===== src/rtl/timer_responder_if.sv =====
// timer_responder_if: CPU-side load/store bus of the interval timer.
//   addr  word select (CPU address bits [3:2])
//   we    store strobe
//   din   store data
//   dout  load data, driven by the timer
//   irq   interrupt request, driven by the timer
// master = CPU side, slave = timer side.
interface timer_responder_if;
  logic [1:0]  addr;
  logic        we;
  logic [31:0] din;
  logic [31:0] dout;
  logic        irq;

  modport master (output addr, output we, output din, input dout, input irq);
  modport slave  (input addr, input we, input din, output dout, output irq);
endinterface


===== src/rtl/timer_responder.sv =====
// timer_responder: memory-mapped down-counting interval timer.
// Word map: 0=CTRL {IM, Mode[1:0], En}, 1=PRESET, 2=COUNT (read-only), 3=reserved.
// Ports:
//   clk    system clock, all state updates on its rising edge
//   reset  synchronous active-high reset
//   bus    timer_responder_if.slave (addr, we, din in; dout, irq out)
// Loads are zero latency (dout is combinational from addr); irq = int_flag & IM.
module timer_responder (
  input  logic                 clk,
  input  logic                 reset,
  timer_responder_if.slave     bus
);

  typedef enum logic [1:0] {
    IDLE = 2'd0,
    LOAD = 2'd1,
    CNT  = 2'd2,
    INT  = 2'd3
  } state_t;

  state_t      state_r, state_s;
  logic [3:0]  ctrl_r, ctrl_s;
  logic [31:0] preset_r, preset_s;
  logic [31:0] count_r, count_s;
  logic        int_flag_r, int_flag_s;
  logic        flag_set_s;
  logic        wr_ctrl_s;
  logic        wr_preset_s;

  assign wr_ctrl_s   = bus.we && (bus.addr == 2'd0);
  assign wr_preset_s = bus.we && (bus.addr == 2'd1);

  // Next-state logic: FSM first, then CPU stores, so a CTRL store overrides the FSM's En clear.
  always_comb begin
    state_s    = state_r;
    ctrl_s     = ctrl_r;
    preset_s   = preset_r;
    count_s    = count_r;
    int_flag_s = int_flag_r;
    flag_set_s = 1'b0;

    case (state_r)
      IDLE: begin
        if (ctrl_r[0]) begin
          state_s = LOAD;
        end else begin
          state_s = IDLE;
        end
      end
      LOAD: begin
        count_s = preset_r;
        state_s = CNT;
      end
      CNT: begin
        if (!ctrl_r[0]) begin
          state_s = IDLE;
        end else if (count_r > 32'd1) begin
          count_s = count_r - 32'd1;
        end else begin
          // count of 0 or 1 both terminate, so preset=0 acts like preset=1
          count_s    = 32'd0;
          int_flag_s = 1'b1;
          flag_set_s = 1'b1;
          state_s    = INT;
        end
      end
      INT: begin
        if (ctrl_r[2:1] == 2'd1) begin
          int_flag_s = 1'b0;
          state_s    = LOAD;
        end else begin
          ctrl_s[0] = 1'b0;
          state_s   = IDLE;
        end
      end
      default: begin
        state_s = IDLE;
      end
    endcase

    if (wr_ctrl_s) begin
      ctrl_s = bus.din[3:0];
      // a fresh terminal count in this same cycle must not be lost
      if (bus.din[0] && !flag_set_s) begin
        int_flag_s = 1'b0;
      end else begin
        int_flag_s = int_flag_s;
      end
    end else begin
      ctrl_s = ctrl_s;
    end

    if (wr_preset_s) begin
      preset_s = bus.din;
    end else begin
      preset_s = preset_r;
    end
  end

  // State and register update with synchronous reset.
  always_ff @(posedge clk) begin
    if (reset) begin
      state_r    <= IDLE;
      ctrl_r     <= 4'd0;
      preset_r   <= 32'd0;
      count_r    <= 32'd0;
      int_flag_r <= 1'b0;
    end else begin
      state_r    <= state_s;
      ctrl_r     <= ctrl_s;
      preset_r   <= preset_s;
      count_r    <= count_s;
      int_flag_r <= int_flag_s;
    end
  end

  // Zero-latency load data mux.
  always_comb begin
    case (bus.addr)
      2'd0:    bus.dout = {28'd0, ctrl_r};
      2'd1:    bus.dout = preset_r;
      2'd2:    bus.dout = count_r;
      default: bus.dout = 32'd0;
    endcase
  end

  assign bus.irq = int_flag_r & ctrl_r[3];

endmodule

===== src/flat_wrapper.sv =====
// flat-port wrapper written by rule: the top's interface ports become plain ports
module timer_responder_flat 
  (clk, reset, bus_addr, bus_we, bus_din, bus_dout, bus_irq);
  timer_responder_if bus_i ();
  input  logic clk;
  input  logic reset;
  input wire logic [$bits(bus_i.addr)-1:0] bus_addr;
  input wire logic [$bits(bus_i.we)-1:0] bus_we;
  input wire logic [$bits(bus_i.din)-1:0] bus_din;
  output wire logic [$bits(bus_i.dout)-1:0] bus_dout;
  output wire logic [$bits(bus_i.irq)-1:0] bus_irq;
  assign bus_i.addr = bus_addr;
  assign bus_i.we = bus_we;
  assign bus_i.din = bus_din;
  assign bus_dout = bus_i.dout;
  assign bus_irq = bus_i.irq;
  timer_responder u_core (.clk(clk), .reset(reset), .bus(bus_i));
endmodule

===== config.mk =====
export PLATFORM = ihp-sg13g2
export DESIGN_NAME = timer_responder_flat
export DESIGN_NICKNAME = d
export VERILOG_FILES = /design/src/rtl/timer_responder_if.sv /design/src/rtl/timer_responder.sv /design/src/flat_wrapper.sv
export SDC_FILE = /design/constraint.sdc
export NUM_CORES = 1
export LEC_CHECK = 0
export BUFFER_PORTS_ARGS = -buffer_cell sg13g2_buf_4
export CAP_MARGIN = 20
export CORE_UTILIZATION = 53
export DETAILED_ROUTE_END_ITERATION = 8
export MAX_ROUTING_LAYER = Metal4
export PLACE_DENSITY = 0.84
export SLEW_MARGIN = 20
export SYNTH_ARGS = -nofsm -noshare
export SYNTH_HDL_FRONTEND = slang
export SYNTH_SLANG_ARGS = --single-unit

===== constraint.sdc =====
create_clock -name clk -period 1.3 [get_ports clk]
set_input_delay 0.13 -clock clk [delete_from_list [all_inputs] [get_ports clk]]
set_output_delay 0.13 -clock clk [all_outputs]
set_load 0.005 [all_outputs]

===== ihp-sg13g2_excerpts/config.mk =====
# Excerpt of ihp-sg13g2/config.mk
# A value set with ?= is a default, which the design's own settings replace.
export DONT_USE_CELLS += \
sg13g2_lgcp_1 \
sg13g2_sighold \
sg13g2_slgcp_1 \
sg13g2_dfrbp_2
export IO_PLACER_V ?= Metal2
export IO_PLACER_H ?= Metal3
export CORE_MARGIN ?= 17.5
export PLACE_DENSITY ?= 0.65
export MIN_ROUTING_LAYER    ?= Metal2
export MAX_ROUTING_LAYER    ?= Metal5

===== ihp-sg13g2_excerpts/tech.lef =====
# Excerpt of ihp-sg13g2/lef/sg13g2_tech.lef
LAYER Metal1
  TYPE ROUTING ;
  DIRECTION HORIZONTAL ;
  PITCH 0.42 ;
  WIDTH 0.16 ;
END Metal1
LAYER Metal2
  TYPE ROUTING ;
  DIRECTION VERTICAL ;
  PITCH 0.48 ;
  WIDTH 0.20 ;
END Metal2
LAYER Metal3
  TYPE ROUTING ;
  DIRECTION HORIZONTAL ;
  PITCH 0.42 ;
  WIDTH 0.20 ;
END Metal3
LAYER Metal4
  TYPE ROUTING ;
  DIRECTION VERTICAL ;
  PITCH 0.48 ;
  WIDTH 0.20 ;
END Metal4
LAYER Metal5
  TYPE ROUTING ;
  DIRECTION HORIZONTAL ;
  PITCH 0.42 ;
  WIDTH 0.20 ;
END Metal5
# Excerpt of ihp-sg13g2/lef/sg13g2_stdcell.lef
SITE CoreSite
  CLASS CORE ;
  SIZE 0.48 BY 3.78 ;
END CoreSite

===== ihp-sg13g2_excerpts/setRC.tcl =====
# Excerpt of ihp-sg13g2/setRC.tcl
# Resistance in kohm and capacitance in pF, per um of wire. Final timing uses extracted values instead.
set_layer_rc -layer Metal2 -resistance 2.53519E-03 -capacitance 1.69121E-04
set_layer_rc -layer Metal3 -resistance 1.54329E-03 -capacitance 1.82832E-04
set_layer_rc -layer Metal4 -resistance 6.31424E-04 -capacitance 1.66454E-04
set_layer_rc -layer Metal5 -resistance 6.84051E-04 -capacitance 8.57431E-05
set_wire_rc -signal -resistance 2.07259E-03 -capacitance 1.73072E-04
set_wire_rc -clock -resistance 2.48603E-03 -capacitance 1.44812E-04

===== ihp-sg13g2_excerpts/cells.lib =====
/* Excerpt of the cell library that the flow read, with its values unchanged. Cells: for some kinds
   of gate, the type with the most instances after synthesis of run 1. It also covers part of the
   worst setup path after layout of run 1. Delay tables are given for some arcs of that path, cut to
   the rows and columns near its slews and loads. Further tables are examples, with their first few
   index points only. Other cells, attributes and tables are omitted. */
/* ihp-sg13g2/lib/sg13g2_stdcell_typ_1p20V_25C.lib */
library (sg13g2_stdcell_typ_1p20V_25C) {
  delay_model : table_lookup;
  capacitive_load_unit (1,pf);
  leakage_power_unit : "1pW";
  time_unit : "1ns";
  voltage_unit : "1V";
  nom_temperature : 25;
  nom_voltage : 1.2;
  operating_conditions (sg13g2_stdcell_typ_1p20V_25C) {
    process : 1;
    temperature : 25;
    voltage : 1.2;
  }
  lu_table_template (TIMING_DELAY_7x7ds1) {
    variable_1 : input_net_transition;
    variable_2 : total_output_net_capacitance;
  }
  power_lut_template (passive_POWER_7x1ds1) {
    variable_1 : input_transition_time;
  }
  cell (sg13g2_a21oi_1) {
    area : 9.072;
    cell_leakage_power : 114.477;
    pin (Y) {
      direction : "output";
      function : "!((A1*A2)+B1)";
      timing () {
        related_pin : "A1";
        timing_sense : negative_unate;
        timing_type : combinational;
        cell_rise (TIMING_DELAY_7x7ds1) {
          index_1 ("0.0186, 0.0966, 0.174");
          index_2 ("0.001, 0.0234");
          values ( \
            "0.0469102, 0.178703", \
            "0.0726478, 0.211162", \
            "0.0867366, 0.238452" \
          );
        }
      }
    }
    pin (A1) {
      direction : "input";
      capacitance : 0.00301392;
    }
    pin (A2) {
      direction : "input";
      capacitance : 0.00304949;
    }
    pin (B1) {
      direction : "input";
      capacitance : 0.00287829;
    }
  }
  cell (sg13g2_buf_1) {
    area : 7.2576;
    pin (X) {
      direction : "output";
      function : "A";
      timing () {
        related_pin : "A";
        timing_sense : positive_unate;
        timing_type : combinational;
        cell_rise (TIMING_DELAY_7x7ds1) {
          index_1 ("0.0966, 0.174, 0.3294");
          index_2 ("0.001, 0.0234, 0.039");
          values ( \
            "0.0829743, 0.149228, 0.192875", \
            "0.103788, 0.170779, 0.214343", \
            "0.132908, 0.202704, 0.246186" \
          );
        }
        cell_fall (TIMING_DELAY_7x7ds1) {
          index_1 ("0.0186, 0.0966, 0.174, 0.3294");
          index_2 ("0.001, 0.0234");
          values ( \
            "0.0526983, 0.107891", \
            "0.0854813, 0.142136", \
            "0.105421, 0.163464", \
            "0.132725, 0.194589" \
          );
        }
      }
    }
    pin (A) {
      direction : "input";
      capacitance : 0.00226339;
    }
  }
  cell (sg13g2_dfrbpq_1) {
    area : 48.9888;
    cell_leakage_power : 510.516;
    pin (Q) {
      direction : "output";
      function : "IQ";
      timing () {
        related_pin : "CLK";
        timing_sense : non_unate;
        timing_type : rising_edge;
        cell_fall (TIMING_DELAY_7x7ds1) {
          index_1 ("0.0186, 0.0966");
          index_2 ("0.001, 0.0234, 0.039");
          values ( \
            "0.154285, 0.209118, 0.243731", \
            "0.191894, 0.246853, 0.281603" \
          );
        }
      }
    }
    pin (CLK) {
      direction : "input";
      capacitance : 0.00276968;
      internal_power () {
        rise_power (passive_POWER_7x1ds1) {
          index_1 ("0.0186, 0.0966, 0.174");
          values ( \
            "0.0110468, 0.0106605, 0.0106869" \
          );
        }
      }
    }
    pin (D) {
      direction : "input";
      capacitance : 0.00141962;
    }
    pin (RESET_B) {
      direction : "input";
      capacitance : 0.00508666;
    }
    ff (IQ,IQN) {
      clear : "RESET_B'";
      clocked_on : "CLK";
      next_state : "D";
    }
  }
  cell (sg13g2_inv_1) {
    area : 5.4432;
    cell_leakage_power : 63.0032;
    pin (Y) {
      direction : "output";
      function : "!(A)";
    }
    pin (A) {
      direction : "input";
      capacitance : 0.00286745;
    }
  }
  cell (sg13g2_nand2_1) {
    area : 7.2576;
    cell_leakage_power : 81.2456;
    pin (Y) {
      direction : "output";
      function : "!(A*B)";
      timing () {
        related_pin : "B";
        timing_sense : negative_unate;
        timing_type : combinational;
        cell_fall (TIMING_DELAY_7x7ds1) {
          index_1 ("0.0966, 0.174, 0.3294");
          index_2 ("0.001, 0.0234");
          values ( \
            "0.0596944, 0.16506", \
            "0.0739712, 0.196359", \
            "0.0923331, 0.247586" \
          );
        }
      }
    }
    pin (A) {
      direction : "input";
      capacitance : 0.00288593;
    }
    pin (B) {
      direction : "input";
      capacitance : 0.00297812;
    }
  }
  cell (sg13g2_nor2_1) {
    area : 7.2576;
    pin (Y) {
      direction : "output";
      function : "!(A+B)";
      timing () {
        related_pin : "A";
        timing_sense : negative_unate;
        timing_type : combinational;
        cell_rise (TIMING_DELAY_7x7ds1) {
          index_1 ("0.0186, 0.0966");
          index_2 ("0.001, 0.0234, 0.039");
          values ( \
            "0.0419479, 0.172917, 0.262696", \
            "0.0656106, 0.20404, 0.294121" \
          );
        }
      }
    }
    pin (A) {
      direction : "input";
      capacitance : 0.00304068;
    }
    pin (B) {
      direction : "input";
      capacitance : 0.00291906;
    }
  }
  cell (sg13g2_o21ai_1) {
    area : 9.072;
    cell_leakage_power : 126.64;
    pin (Y) {
      direction : "output";
      function : "!((A1+A2)*B1)";
    }
    pin (A1) {
      direction : "input";
      capacitance : 0.00337155;
    }
    pin (A2) {
      direction : "input";
      capacitance : 0.0033406;
    }
    pin (B1) {
      direction : "input";
      capacitance : 0.00320963;
    }
  }
}

Use of the excerpt's cells after synthesis of run 1
Cells by type: nand2_1 (count 89, area 645.9 um2); dfrbpq_1 (count 71, area 3478.2 um2); a21oi_1 (count 71, area 644.1 um2); o21ai_1 (count 62, area 562.5 um2); inv_1 (count 52, area 283.0 um2); buf_1 (count 43, area 312.1 um2); nor2_1 (count 17, area 123.4 um2); types not in the excerpt (28) (count 182, area 2199.5 um2); all cells (count 587, area 8248.8 um2).

Cell delays on the worst setup path of the routed design of run 1
With extracted wires. A load is pins plus wire; the timer also models wire resistance, so a delay can differ from the table's value at that load.

Path type: flip-flop to flip-flop. Clock arrival at the launching flip-flop: 0.3371 ns.

Arc by arc: dfrbpq_1 (timing arc CLK to Q, transitions rise to fall, input wire delay 0.0000 ns, input transition 0.0330 ns, output load 0.0121 pF, arc delay 0.1883 ns, arrival at the output 0.5254 ns); nor4_2 (timing arc B to Y, transitions fall to rise, input wire delay 0.0002 ns, input transition 0.0454 ns, output load 0.0231 pF, arc delay 0.2479 ns, arrival at the output 0.7734 ns); buf_1 (timing arc A to X, transitions rise to rise, input wire delay 0.0004 ns, input transition 0.2440 ns, output load 0.0138 pF, arc delay 0.1558 ns, arrival at the output 0.9296 ns); nand4_1 (timing arc C to Y, transitions rise to fall, input wire delay 0.0003 ns, input transition 0.0688 ns, output load 0.0070 pF, arc delay 0.1438 ns, arrival at the output 1.0737 ns); buf_1 (timing arc A to X, transitions fall to fall, input wire delay 0.0000 ns, input transition 0.1156 ns, output load 0.0072 pF, arc delay 0.1061 ns, arrival at the output 1.1799 ns); buf_1 (timing arc A to X, transitions fall to fall, input wire delay 0.0001 ns, input transition 0.0341 ns, output load 0.0108 pF, arc delay 0.0835 ns, arrival at the output 1.2634 ns); nor2_1 (timing arc A to Y, transitions fall to rise, input wire delay 0.0002 ns, input transition 0.0424 ns, output load 0.0143 pF, arc delay 0.1282 ns, arrival at the output 1.3917 ns); nand2_1 (timing arc B to Y, transitions rise to fall, input wire delay 0.0001 ns, input transition 0.1330 ns, output load 0.0072 pF, arc delay 0.0977 ns, arrival at the output 1.4896 ns); a21oi_1 (timing arc A1 to Y, transitions fall to rise, input wire delay 0.0001 ns, input transition 0.0628 ns, output load 0.0044 pF, arc delay 0.0822 ns, arrival at the output 1.5719 ns).

Arrival: 1.5719 ns. Data required time: 1.5116 ns. Slack: -0.0603 ns.

==> results.md, run 1 <==
* GP Congestion at 0.6232
* Number of global-route vias before repair at 4,972
* Antenna Violating Nets Remaining at 0
* PortBufs at ~70
* #FFs+latches synth at 71
* Nets at 893
* Well Taps at 0
* Maximum VDD drop at 13.44 mV
* Switching power at 0.001048 W
* Die height at between 150 and 200 um
* Worst slew margin at 90.27%
* Setup WS post-layout at -0.06029 ns
* # diodes at 0
* Synth unique cells at 35
* I/O pin count at 70
* Crit path from: u_core.count_r[11]
* GR Util Metal3 at 15.45%
* Metal4 Use GR at less than 1%
* Rows at 32
* Endpoints failing setup at 23
* Int Pwr at 0.004316 W
* # DRC at 0
* Proportion of power drawn by the clock network at 29.8%
* Power density cells at ~470 mW/mm2
* Final Hold Viols at 0
* First-pass GRT wire length at 32.75 mm
* Max-fanout violation count at 1
* CTS Buffer Depth at 2
* Total power at between 0.005 and 0.006 W
* Router iterations before antenna repair at 5
* GR Overflow Total at 0
* H-Tree Depth at 4
* Violated checks: max-fanout violations, negative setup slack
* WL Metal3 at 8.329 mm
* Cells after Synth at 587
* Syn. warnings at 1
* Busiest metal layer after global routing: Metal2
* Routing usage on Metal2 at 29.61%
* Die W at about 160 um
* Comb pwr share at 13.3%
* Largest net degree at the start of global routing at 17
* Mapped Avg Cell Area at 14.05 um2
* Crit path max fanout at 4
* Outcome: finished with violations
* Die area at 0.02552 mm2
* CTS sink cnt at 71
* GRT Total Usage at 15.26%
* CTS root buf: buf_4
* Most common cell after layout, fill and taps aside: buf_1
* Initial core utilization at 54.86%
* Dpl hpwl at 15.20 mm
* 1st-iter DRT viols at 580
* CTS tree: done
* Worst min-delay path startpoint: bus_addr[0]
* Crit. End Element: flip-flop
* Worst slew pin tran at around 0.24 ns
* Max_cap viols at 0
* Max Slew Vio Count at 0
* Metal4 WL at 1.734 mm
* Layout Utilization at 75.80%
* Reg power frac at 56.9%
* Clk_skew at 0.004086 ns
* CP Launch Type: flip-flop
* Fmax at 735.1 MHz
* WS Path Type: reg -> reg
* CP Data Arrival Time at 1.57 ns
* Initial antenna violation count at 0
* WL per Instance at 24.01 um
* Switching fraction of total power at 19.54%
* Via count at 5,257
* Synth Cell Area at 0.008250 mm2
* Leak at 323.3 nW
* DR vias/cell at 6.092
* Most frequent cells in the layout: buf_1, nand2_1, buf_4
* Tcrit/Tclk final at 104.6%
* WP data required at between 1.5 and 2 ns
* Final WL at 20.72 mm
* Cts bufs inserted at 17
* Worst skew pair latency at 0.34 ns
* Seq/Total Area, Yosys at a little over two fifths
* RR Startpoint: u_core.count_r[11]
* Layout cell share with drive strength beyond 1 at 17.50%
* Metal2 WL at 10.66 mm
* Core area at 0.01504 mm2
* Post-layout minimum cycle time at ~1.4 ns
* Hold/Removal Path Class: in -> reg
* Area Growth Syn to Fin at 38.16%
* Unrepaired setup endpoints after global routing: true
* Clock transition at the registers of the reported paths at roughly 0.03 ns
area by class of cell:
class                   instances  area [um2]
clock buffers                  17       391.9
clock inverters                 9       48.99
fillers                       612        3640
inverters                      52       283.0
multi-input cells             407        4019
flip-flops and latches         71        3487
tie cells                      71       515.3
repair buffers                236        2653
flip-flops by register name (all words and copies together) (netlist names):
register	flops
u_core.state_r	2
u_core.count_r	32
u_core.ctrl_r	4
u_core.int_flag_r	1
u_core.preset_r	32
metal layers:
| layer | vias to the layer above | part of all wire [%] |
|---|---|---|
| Metal1 | 2563 | - |
| Metal2 | 2375 | 51 |
| Metal3 | 319 | 40 |
| Metal4 | 0 | 8.4 |
| Metal5 | - | 0 |
kinds of logic (layout without fill, tap and decap cells):
family	Yosys count	count (layout)	share of synthesized area (%)
AOI/OAI and AO/OA	200	200	24.53
and+or+nand+nor	200	200	22.00
buffers and inverters	108	314	9.854
DFF	71	71	42.17
xor gates and xnor gates	4	4	0.7039
muxes	3	3	0.6599
other	1	71	0.08798
per-stage QoR:
step                      TNS (ns)  std cells  worst slack [ns]  area (um2)  hold WS [ns]
after detailed placement   -0.2795        782          -0.04712       10140        0.3001
final                      -0.6481        863          -0.06029       11400       0.09840
after global placement    -0.01272        782          -0.01272       10140        0.2968
after global routing        -2.427        863           -0.1274       11400       0.09326
after floorplan           -0.03427        657          -0.02400        8760        0.2358
after CTS                        0        845          0.001228       11170       0.07586
cell usage after synthesis:
| cell | number | area [um2] |
|---|---|---|
| nand2_1 | 89 | 645.9 |
| a21oi_1 | 71 | 644.1 |
| dfrbpq_1 | 71 | 3478 |
| o21ai_1 | 62 | 562.5 |
| inv_1 | 52 | 283.0 |
| buf_1 | 43 | 312.1 |
| a22oi_1 | 35 | 379.7 |
| a221oi_1 | 17 | 246.8 |
| nor2_1 | 17 | 123.4 |
| a21o_1 | 15 | 190.5 |
| nand2b_1 | 14 | 127.0 |
| nor2b_1 | 11 | 99.79 |
| nor3_1 | 11 | 99.79 |
| and2_1 | 10 | 90.72 |
| nand3_1 | 9 | 81.65 |
| buf_2 | 7 | 63.50 |
| nor4_2 | 7 | 152.4 |
| and4_1 | 5 | 72.58 |
| nand4_1 | 5 | 54.43 |
| buf_8 | 4 | 94.35 |
| nor4_1 | 4 | 43.55 |
| or2_1 | 4 | 36.29 |
| and3_1 | 3 | 38.10 |
| mux2_1 | 3 | 54.43 |
| nand3b_1 | 3 | 38.10 |
| or4_1 | 3 | 43.55 |
| nor3_2 | 2 | 32.66 |
| xnor2_1 | 2 | 29.03 |
| xor2_1 | 2 | 29.03 |
| buf_16 | 1 | 45.36 |
| buf_4 | 1 | 14.52 |
| nand2_2 | 1 | 10.89 |
| nor2_2 | 1 | 10.89 |
| or3_1 | 1 | 12.70 |
| tiehi | 1 | 7.258 |
path summary, 6_finish.rpt:
kind	cells after the start	slack, ns	to
setup / recovery	8	-0.06	u_core.int_flag_r
hold / removal	4	0.1	u_core.ctrl_r[0]
setup reg to reg	8	-0.06	u_core.int_flag_r
hold reg to reg	2	0.31	u_core.preset_r[11]
power groups by stage:
stage          logic, W  clock network (W)  registers [W]
2_1_floorplan  0.000339                  0        0.00307
3_3_place_gp   0.000543                  0        0.00308
3_5_place_dp   0.000561                  0        0.00308
4_1_cts        0.000632            0.00161        0.00305
5_1_grt        0.000770            0.00172        0.00305
6_report       0.000713            0.00160        0.00305
critical path: stages (launching register included):
cell	delay, ns
dfrbpq_1	0.19
nor4_2	0.25
buf_1	0.16
nand4_1	0.14
buf_1	0.11
buf_1	0.08
nor2_1	0.13
nand2_1	0.10
a21oi_1	0.08
what timing repair did:
item	in CTS	in global routing
gates cloned	0	0
setup buffers	4	18
resized for setup	3	24
pin swaps	2	28
endpoints found under the hold margin	36	0
endpoints found under the setup margin	18	30
hold buffers	33	0
(Power assumes the default switching activity.)
==> run 2: changes to the inputs <==
CORE_ASPECT_RATIO = 1.25   (was default)
CORE_MARGIN = 20   (was default)
CORE_UTILIZATION = 54   (was 53)
CTS_BUF_LIST = sg13g2_buf_2 sg13g2_buf_4 sg13g2_buf_8   (was default)
PLACE_DENSITY = 0.85   (was 0.84)
==> results.md, run 2 (synthesis gave the netlist of run 1 again) <==
* Antenna Violating Nets Remaining at 0
* GRT Total Usage at 14.65%
* Post-layout minimum cycle time at around 1.3 ns
* WL per Instance at 24.62 um
* Die height at 178.2 um
* CP Launch Type: flip-flop
* Metal2 WL at roughly 11 mm
* Reg2reg end: u_core.count_r[21]
* Rows at 35
* Well Taps at 0
* Tcrit/Tclk final at 103.8%
* Clock transition at the registers of the reported paths at 0.04 ns
* H-Tree Depth at 4
* CTS root buf: buf_4
* Final Hold Viols at 0
* R2r setup slk at -0.05 ns
* GR Overflow Total at 0
* Violated checks: max-fanout violations, negative setup slack
* Pre-CTS setup slack at -0.07842 ns
* Area Growth Syn to Fin at 37.87%
* Cts bufs inserted at 17
* Worst skew pair latency at roughly 0.34 ns
* # diodes at 0
* Most common cell after layout, fill and taps aside: buf_1
* Crit path from: u_core.count_r[4]
* Most frequent cells in the layout: buf_1, nand2_1, buf_4
* Crit. End Element: flip-flop
* Core area at 0.01454 mm2
* CTS sink cnt at a little over 70
* Endpoints failing setup at 20
* Worst slew margin at 84.52%
* Max-fanout violation count at 1
* Die area at approximately 0.027 mm2
* Fin cells at 856
* I/O pin count at 70
* Post-Place Cells at ~770
* WS Path Type: reg -> reg
* First-pass GRT wire length at 32.15 mm
* Crit path max fanout at 8
* Power density cells at between 400 and 500 mW/mm2
* # DRC at 0
* Via count at 5,297
* Setup WS post-layout at -0.04989 ns
* RR Startpoint: u_core.count_r[4]
* Router iterations before antenna repair at 5
* Die W at approximately 150 um
* Unrepaired setup endpoints after global routing: true
* Max_cap viols at 0
* Leak at 290.8 nW
* Worst slew pin tran at between 0.3 and 0.4 ns
* Fmax at 740.8 MHz
* Worst R2R Path Depth at 7
* Clk_skew at 0.003695 ns
* Registers with the most flip-flops: u_core.count_r x32, u_core.preset_r x32, u_core.ctrl_r x4
* Outcome: finished with violations
* WP data required at 1.51 ns
* 1st-iter DRT viols at 370
* Nets at 886
* Initial antenna violation count at 0
* PortBufs at 69
* Hold/Removal Path Class: in -> reg
* CTS Buffer Depth at 2
* CP Data Arrival Time at 1.56 ns
* Final WL at 21.07 mm
* Critical Path Sink: u_core.count_r[21]
* Number of global-route vias before repair at 4,911
* Layout cell share with drive strength beyond 1 at 16.94%
* Maximum VDD drop at 5.253 mV
* WL Metal3 at 7.849 mm
* Metal4 WL at roughly 2.2 mm
* GP Congestion at 0.6291
* Fill cells at between 500 and 600
* Max Slew Vio Count at 0
* CTS tree: done
* Initial core utilization at 56.73%
* Largest net degree at the start of global routing at 17
* Dpl hpwl at 15.67 mm
* DR vias/cell at 6.188
## run 2: worst min-delay path by stage
stage / start / to / slack [ns] / cells after the start
finish: bus_addr[0] / u_core.ctrl_r[3] / 0.10 / 4
global route: bus_addr[0] / u_core.ctrl_r[3] / 0.11 / 4
CTS: bus_addr[0] / u_core.ctrl_r[3] / 0.09 / 4
detailed placement: bus_din[13] / u_core.preset_r[13] / 0.30 / 3
global placement: u_core.int_flag_r / u_core.int_flag_r / 0.30 / 2
floorplan: bus_din[1] / u_core.ctrl_r[1] / 0.24 / 2
## run 2: cell type report
type / instances / area, um2 / share of cell area (%)
Timing Repair Buffer: 229 / 2607 / 22.92
Clock inverter: 9 / 48.99 / 0.4307
Inverter: 52 / 283.0 / 2.488
Sequential cell: 71 / 3491 / 30.69
Tie cell: 71 / 515.3 / 4.530
Multi-Input combinational cell: 407 / 4037 / 35.49
Clock buffer: 17 / 391.9 / 3.446
## run 2: power breakdown
part | internal [W] | switching (W)
clock network | 0.000949 | 0.000623
logic | 0.000343 | 0.000369
registers | 0.00302 | 0.0000306
## run 2: stage by stage
| step | instance area (um2) | total power [W] | utilization [%] | hold slack, ns | TNS, ns |
|---|---|---|---|---|---|
| 5_1_grt | 11370 | 0.005486 | 78.22 | 0.1061 | -1.683 |
| 4_1_cts | 11170 | 0.005277 | 76.78 | 0.09266 | 0 |
| 6_report | 11370 | 0.005336 | 78.22 | 0.1009 | -0.5474 |
| 3_5_place_dp | 10090 | 0.003644 | 69.38 | 0.3004 | -0.3100 |
| 3_3_place_gp | 10090 | 0.003621 | 69.38 | 0.2983 | 0 |
| 2_1_floorplan | 8760 | 0.003409 | - | 0.2358 | -0.03427 |
## run 2: per-layer routing
metal   global-route usage (%)  up-vias  part of all wire [%]
Metal4                  0.5657        0                    10
Metal1                       -     2558                     -
Metal5                       -        -                     0
Metal2                   29.37     2344                    52
Metal3                   14.15      395                    37
## run 2: worst max-delay path: stages (launching register included)
cell	delay, ns
dfrbpq_2	0.20
nor4_2	0.21
buf_2	0.14
nand4_1	0.17
o21ai_1	0.17
buf_4	0.17
a21o_1	0.09
a221oi_1	0.07
## run 2: what timing repair did
action                     in CTS  in global routing
setup endpoints to repair      14                 31
gates cloned                    0                  0
pin swaps                       7                 30
setup buffers                   8                 15
hold buffers                   33                  0
resized for setup               9                 20
hold endpoints to repair       40                  0
==> run 3: changes to the inputs <==
ABC_AREA = 1   (was default)
CORE_UTILIZATION = 40   (was 54)
PLACE_DENSITY = 0.7   (was 0.85)
==> results.md, run 3 <==
* R2r setup slk at -0.06 ns
* Crit path max fanout at 8
* Worst R2R Path Depth at 10
* Seq/Total Area, Yosys at 46.00%
* WL per Instance at ~22 um
* Placed Area at 0.009705 mm2
* Mapped Avg Cell Area at 13.17 um2
* Cells after Synth at about 570
* Power density cells at 518.3 mW/mm2
* Router iterations before antenna repair at 4
* Worst path buffer plus inverter count at 2
* Clk_skew at about 0.0073 ns
* Dpl hpwl at 14.11 mm
* Synth Cell Area at around 0.0076 mm2
* Fill cells at 1,034
* GRT Total Usage at a little over a tenth
* Worst min-delay path startpoint: reset
* Registers with the most flip-flops: u_core.count_r x32, u_core.preset_r x32, u_core.ctrl_r x4
* Largest net degree at the start of global routing at 17
* #FFs+latches synth at 71
* Synth unique cells at 25
* Unrepaired setup endpoints after global routing: true
* Fin cells at 835
* Metal2 WL at 10.02 mm
* Most numerous cell on the critical path: nand3_1
* Antenna Violating Nets Remaining at 0
* Hold/Removal Path Class: in -> reg
* Metal4 WL at between 1 and 1.5 mm
* Cts bufs inserted at 17
* DR vias/cell at 5.436
* Worst slew pin tran at roughly 0.23 ns
* Worst skew pair latency at 0.24 ns
* Fmax at ~730 MHz
* Post-layout minimum cycle time at 1.363 ns
* Top-count cell post-synth: o21ai_1
* CTS tree: done
* Synth area leader: dfrbpq_1
* Number of global-route vias before repair at roughly 4,500
* Initial core utilization at 41.90%
* Proportion of netlist area held by the largest area contributor at 46.00%
* Endpoints failing setup at 2
* Delay-heaviest family, CP: simple AND/OR/NAND/NOR gates
* Die W at 163.0 um
* Tcrit/Tclk final at 104.9%
* Routing usage on Metal2 at 21.29%
* Top cells by area, synth: dfrbpq_1, o21ai_1, a21oi_1
* Max-fanout violation count at 1
* Busiest metal layer after global routing: Metal2
* Setup WS post-layout at -0.06343 ns
* CTS sink cnt at 71
* CP Launch Type: flip-flop
* Core area at approximately 0.018 mm2
* Max_cap viols at 0
* Violated checks: max-fanout violations, negative setup slack
* Hold depth at 2
* CTS root buf: buf_8
* CP max-delay cell: dfrbpq_2
* Nets at roughly 860
* Die area at 0.03157 mm2
* Well Taps at 0
* I/O pin count at 70
* Most frequent cells in the layout: o21ai_1, a21oi_1, inv_1, buf_1, buf_4
* Max incr delay on CP at 0.18 ns
* Rows at 39
* Via count at 4,539
* Outcome: finished with violations
* Die height at 193.7 um
* Clock transition at the registers of the reported paths at 0.03 ns
* Cells along the critical path: nor2_2 -> nand3_1 -> nor3_2 -> nand3_1 -> nor3_2 -> buf_8 -> inv_4 -> o21ai_1 -> nand3_1 -> a21oi_1
* Metal4 Use GR at less than 1%
* Crit. End Element: flip-flop
* Layout cell share with drive strength beyond 1 at 20.48%
* Commonest cells in the netlist: o21ai_1, a21oi_1, inv_1
* Final WL at 18.09 mm
* Maximum VDD drop at between 7 and 8 mV
* H-Tree Depth at 4
* Worst slew margin at 90.88%
* WS Path Type: reg -> reg
* Top_reg_cell synth: dfrbpq_1
* Leak at 524.8 nW
* CP Data Arrival Time at between 1 and 1.5 ns
* Area Growth Syn to Fin at 40.13%
* Initial antenna violation count at 0
* Syn. warnings at 1
* GP Congestion at 0.6359
* 1st-iter DRT viols at 230
* RR Startpoint: u_core.count_r[0]
* WP data required at 1.40 ns
* Post-Place Cells at between 700 and 800
* # DRC at 0
* CTS Buffer Depth at 2
* Max Slew Vio Count at 0
* Hold_buf cts at 0
* WL Metal3 at 6.977 mm
* GR Util Metal3 at a little over a tenth
* PortBufs at 69
* First-pass GRT wire length at roughly 28 mm
* Post-route cell area at 0.01059 mm2
* Reg2reg end: u_core.count_r[28]
* # diodes at 0
* Most common cell after layout, fill and taps aside: o21ai_1
* GR Overflow Total at 0
* Worst Hold End: u_core.int_flag_r
* Final Hold Viols at 0
## run 3: layer usage
layer	vias to the layer above	part of all wire [%]
Metal2	1979	55
Metal5	-	0
Metal1	2381	-
Metal4	0	6.0
Metal3	179	39
## run 3: worst max path at each step
stage / slack, ns / start / to / cells past startpoint
5_1_grt: -0.16 / u_core.count_r[1] / u_core.count_r[28] / 10
3_3_place_gp: 0.008 / u_core.count_r[10] / u_core.count_r[19] / 11
4_1_cts: -0.03 / u_core.count_r[1] / u_core.count_r[28] / 10
2_1_floorplan: -0.06 / u_core.count_r[0] / u_core.count_r[25] / 12
6_report: -0.06 / u_core.count_r[0] / u_core.count_r[28] / 10
3_5_place_dp: -0.04 / u_core.count_r[6] / u_core.count_r[19] / 11
## run 3: power by group
group | internal (W) | total [W] | switching, W
registers | 0.00306 | 0.00310 | 0.0000413
logic | 0.000300 | 0.000672 | 0.000372
clock network | 0.00106 | 0.00172 | 0.000660
## run 3: final cells by class
| class | instances | area [um2] | share of cell area [%] |
|---|---|---|---|
| Sequential cell | 71 | 3489 | 32.93 |
| Multi-Input combinational cell | 377 | 3409 | 32.18 |
| Timing Repair Buffer | 193 | 2161 | 20.40 |
| Inverter | 91 | 515.3 | 4.864 |
| Tie cell | 71 | 515.3 | 4.864 |
| Clock buffer | 23 | 455.4 | 4.299 |
| Clock inverter | 9 | 48.99 | 0.4624 |
## run 3: stage by stage
stage	setup TNS [ns]	hold WS (ns)	setup slack, ns	utilization (%)	total power (W)
after floorplan	-0.09172	0.1827	-0.06122	-	0.003454
after global placement	0	0.2833	0.008082	53.79	0.003680
after detailed placement	-0.08090	0.2861	-0.04283	53.79	0.003700
after CTS	-0.04188	0.03528	-0.03035	56.97	0.005454
after global routing	-1.453	0.02820	-0.1593	58.71	0.005683
final	-0.06933	0.04717	-0.06343	58.71	0.005491
## run 3: kinds of logic (layout without fill, tap and decap cells)
logic type | Yosys count | in the layout | synth area share (%)
AO/OA/AOI/OAI | 224 | 224 | 27.09
XOR/XNOR | 5 | 5 | 0.9599
buffers and inverters | 125 | 316 | 10.27
flip-flops | 71 | 71 | 46.00
other | 1 | 71 | 0.09599
AND/OR/NAND/NOR | 148 | 148 | 15.57
## run 3: timing repair
item,in CTS,in global routing
endpoints found under the hold margin,0,0
endpoints found under the setup margin,7,31
gates resized for setup,8,45
pin swaps,4,17
setup buffers,6,17
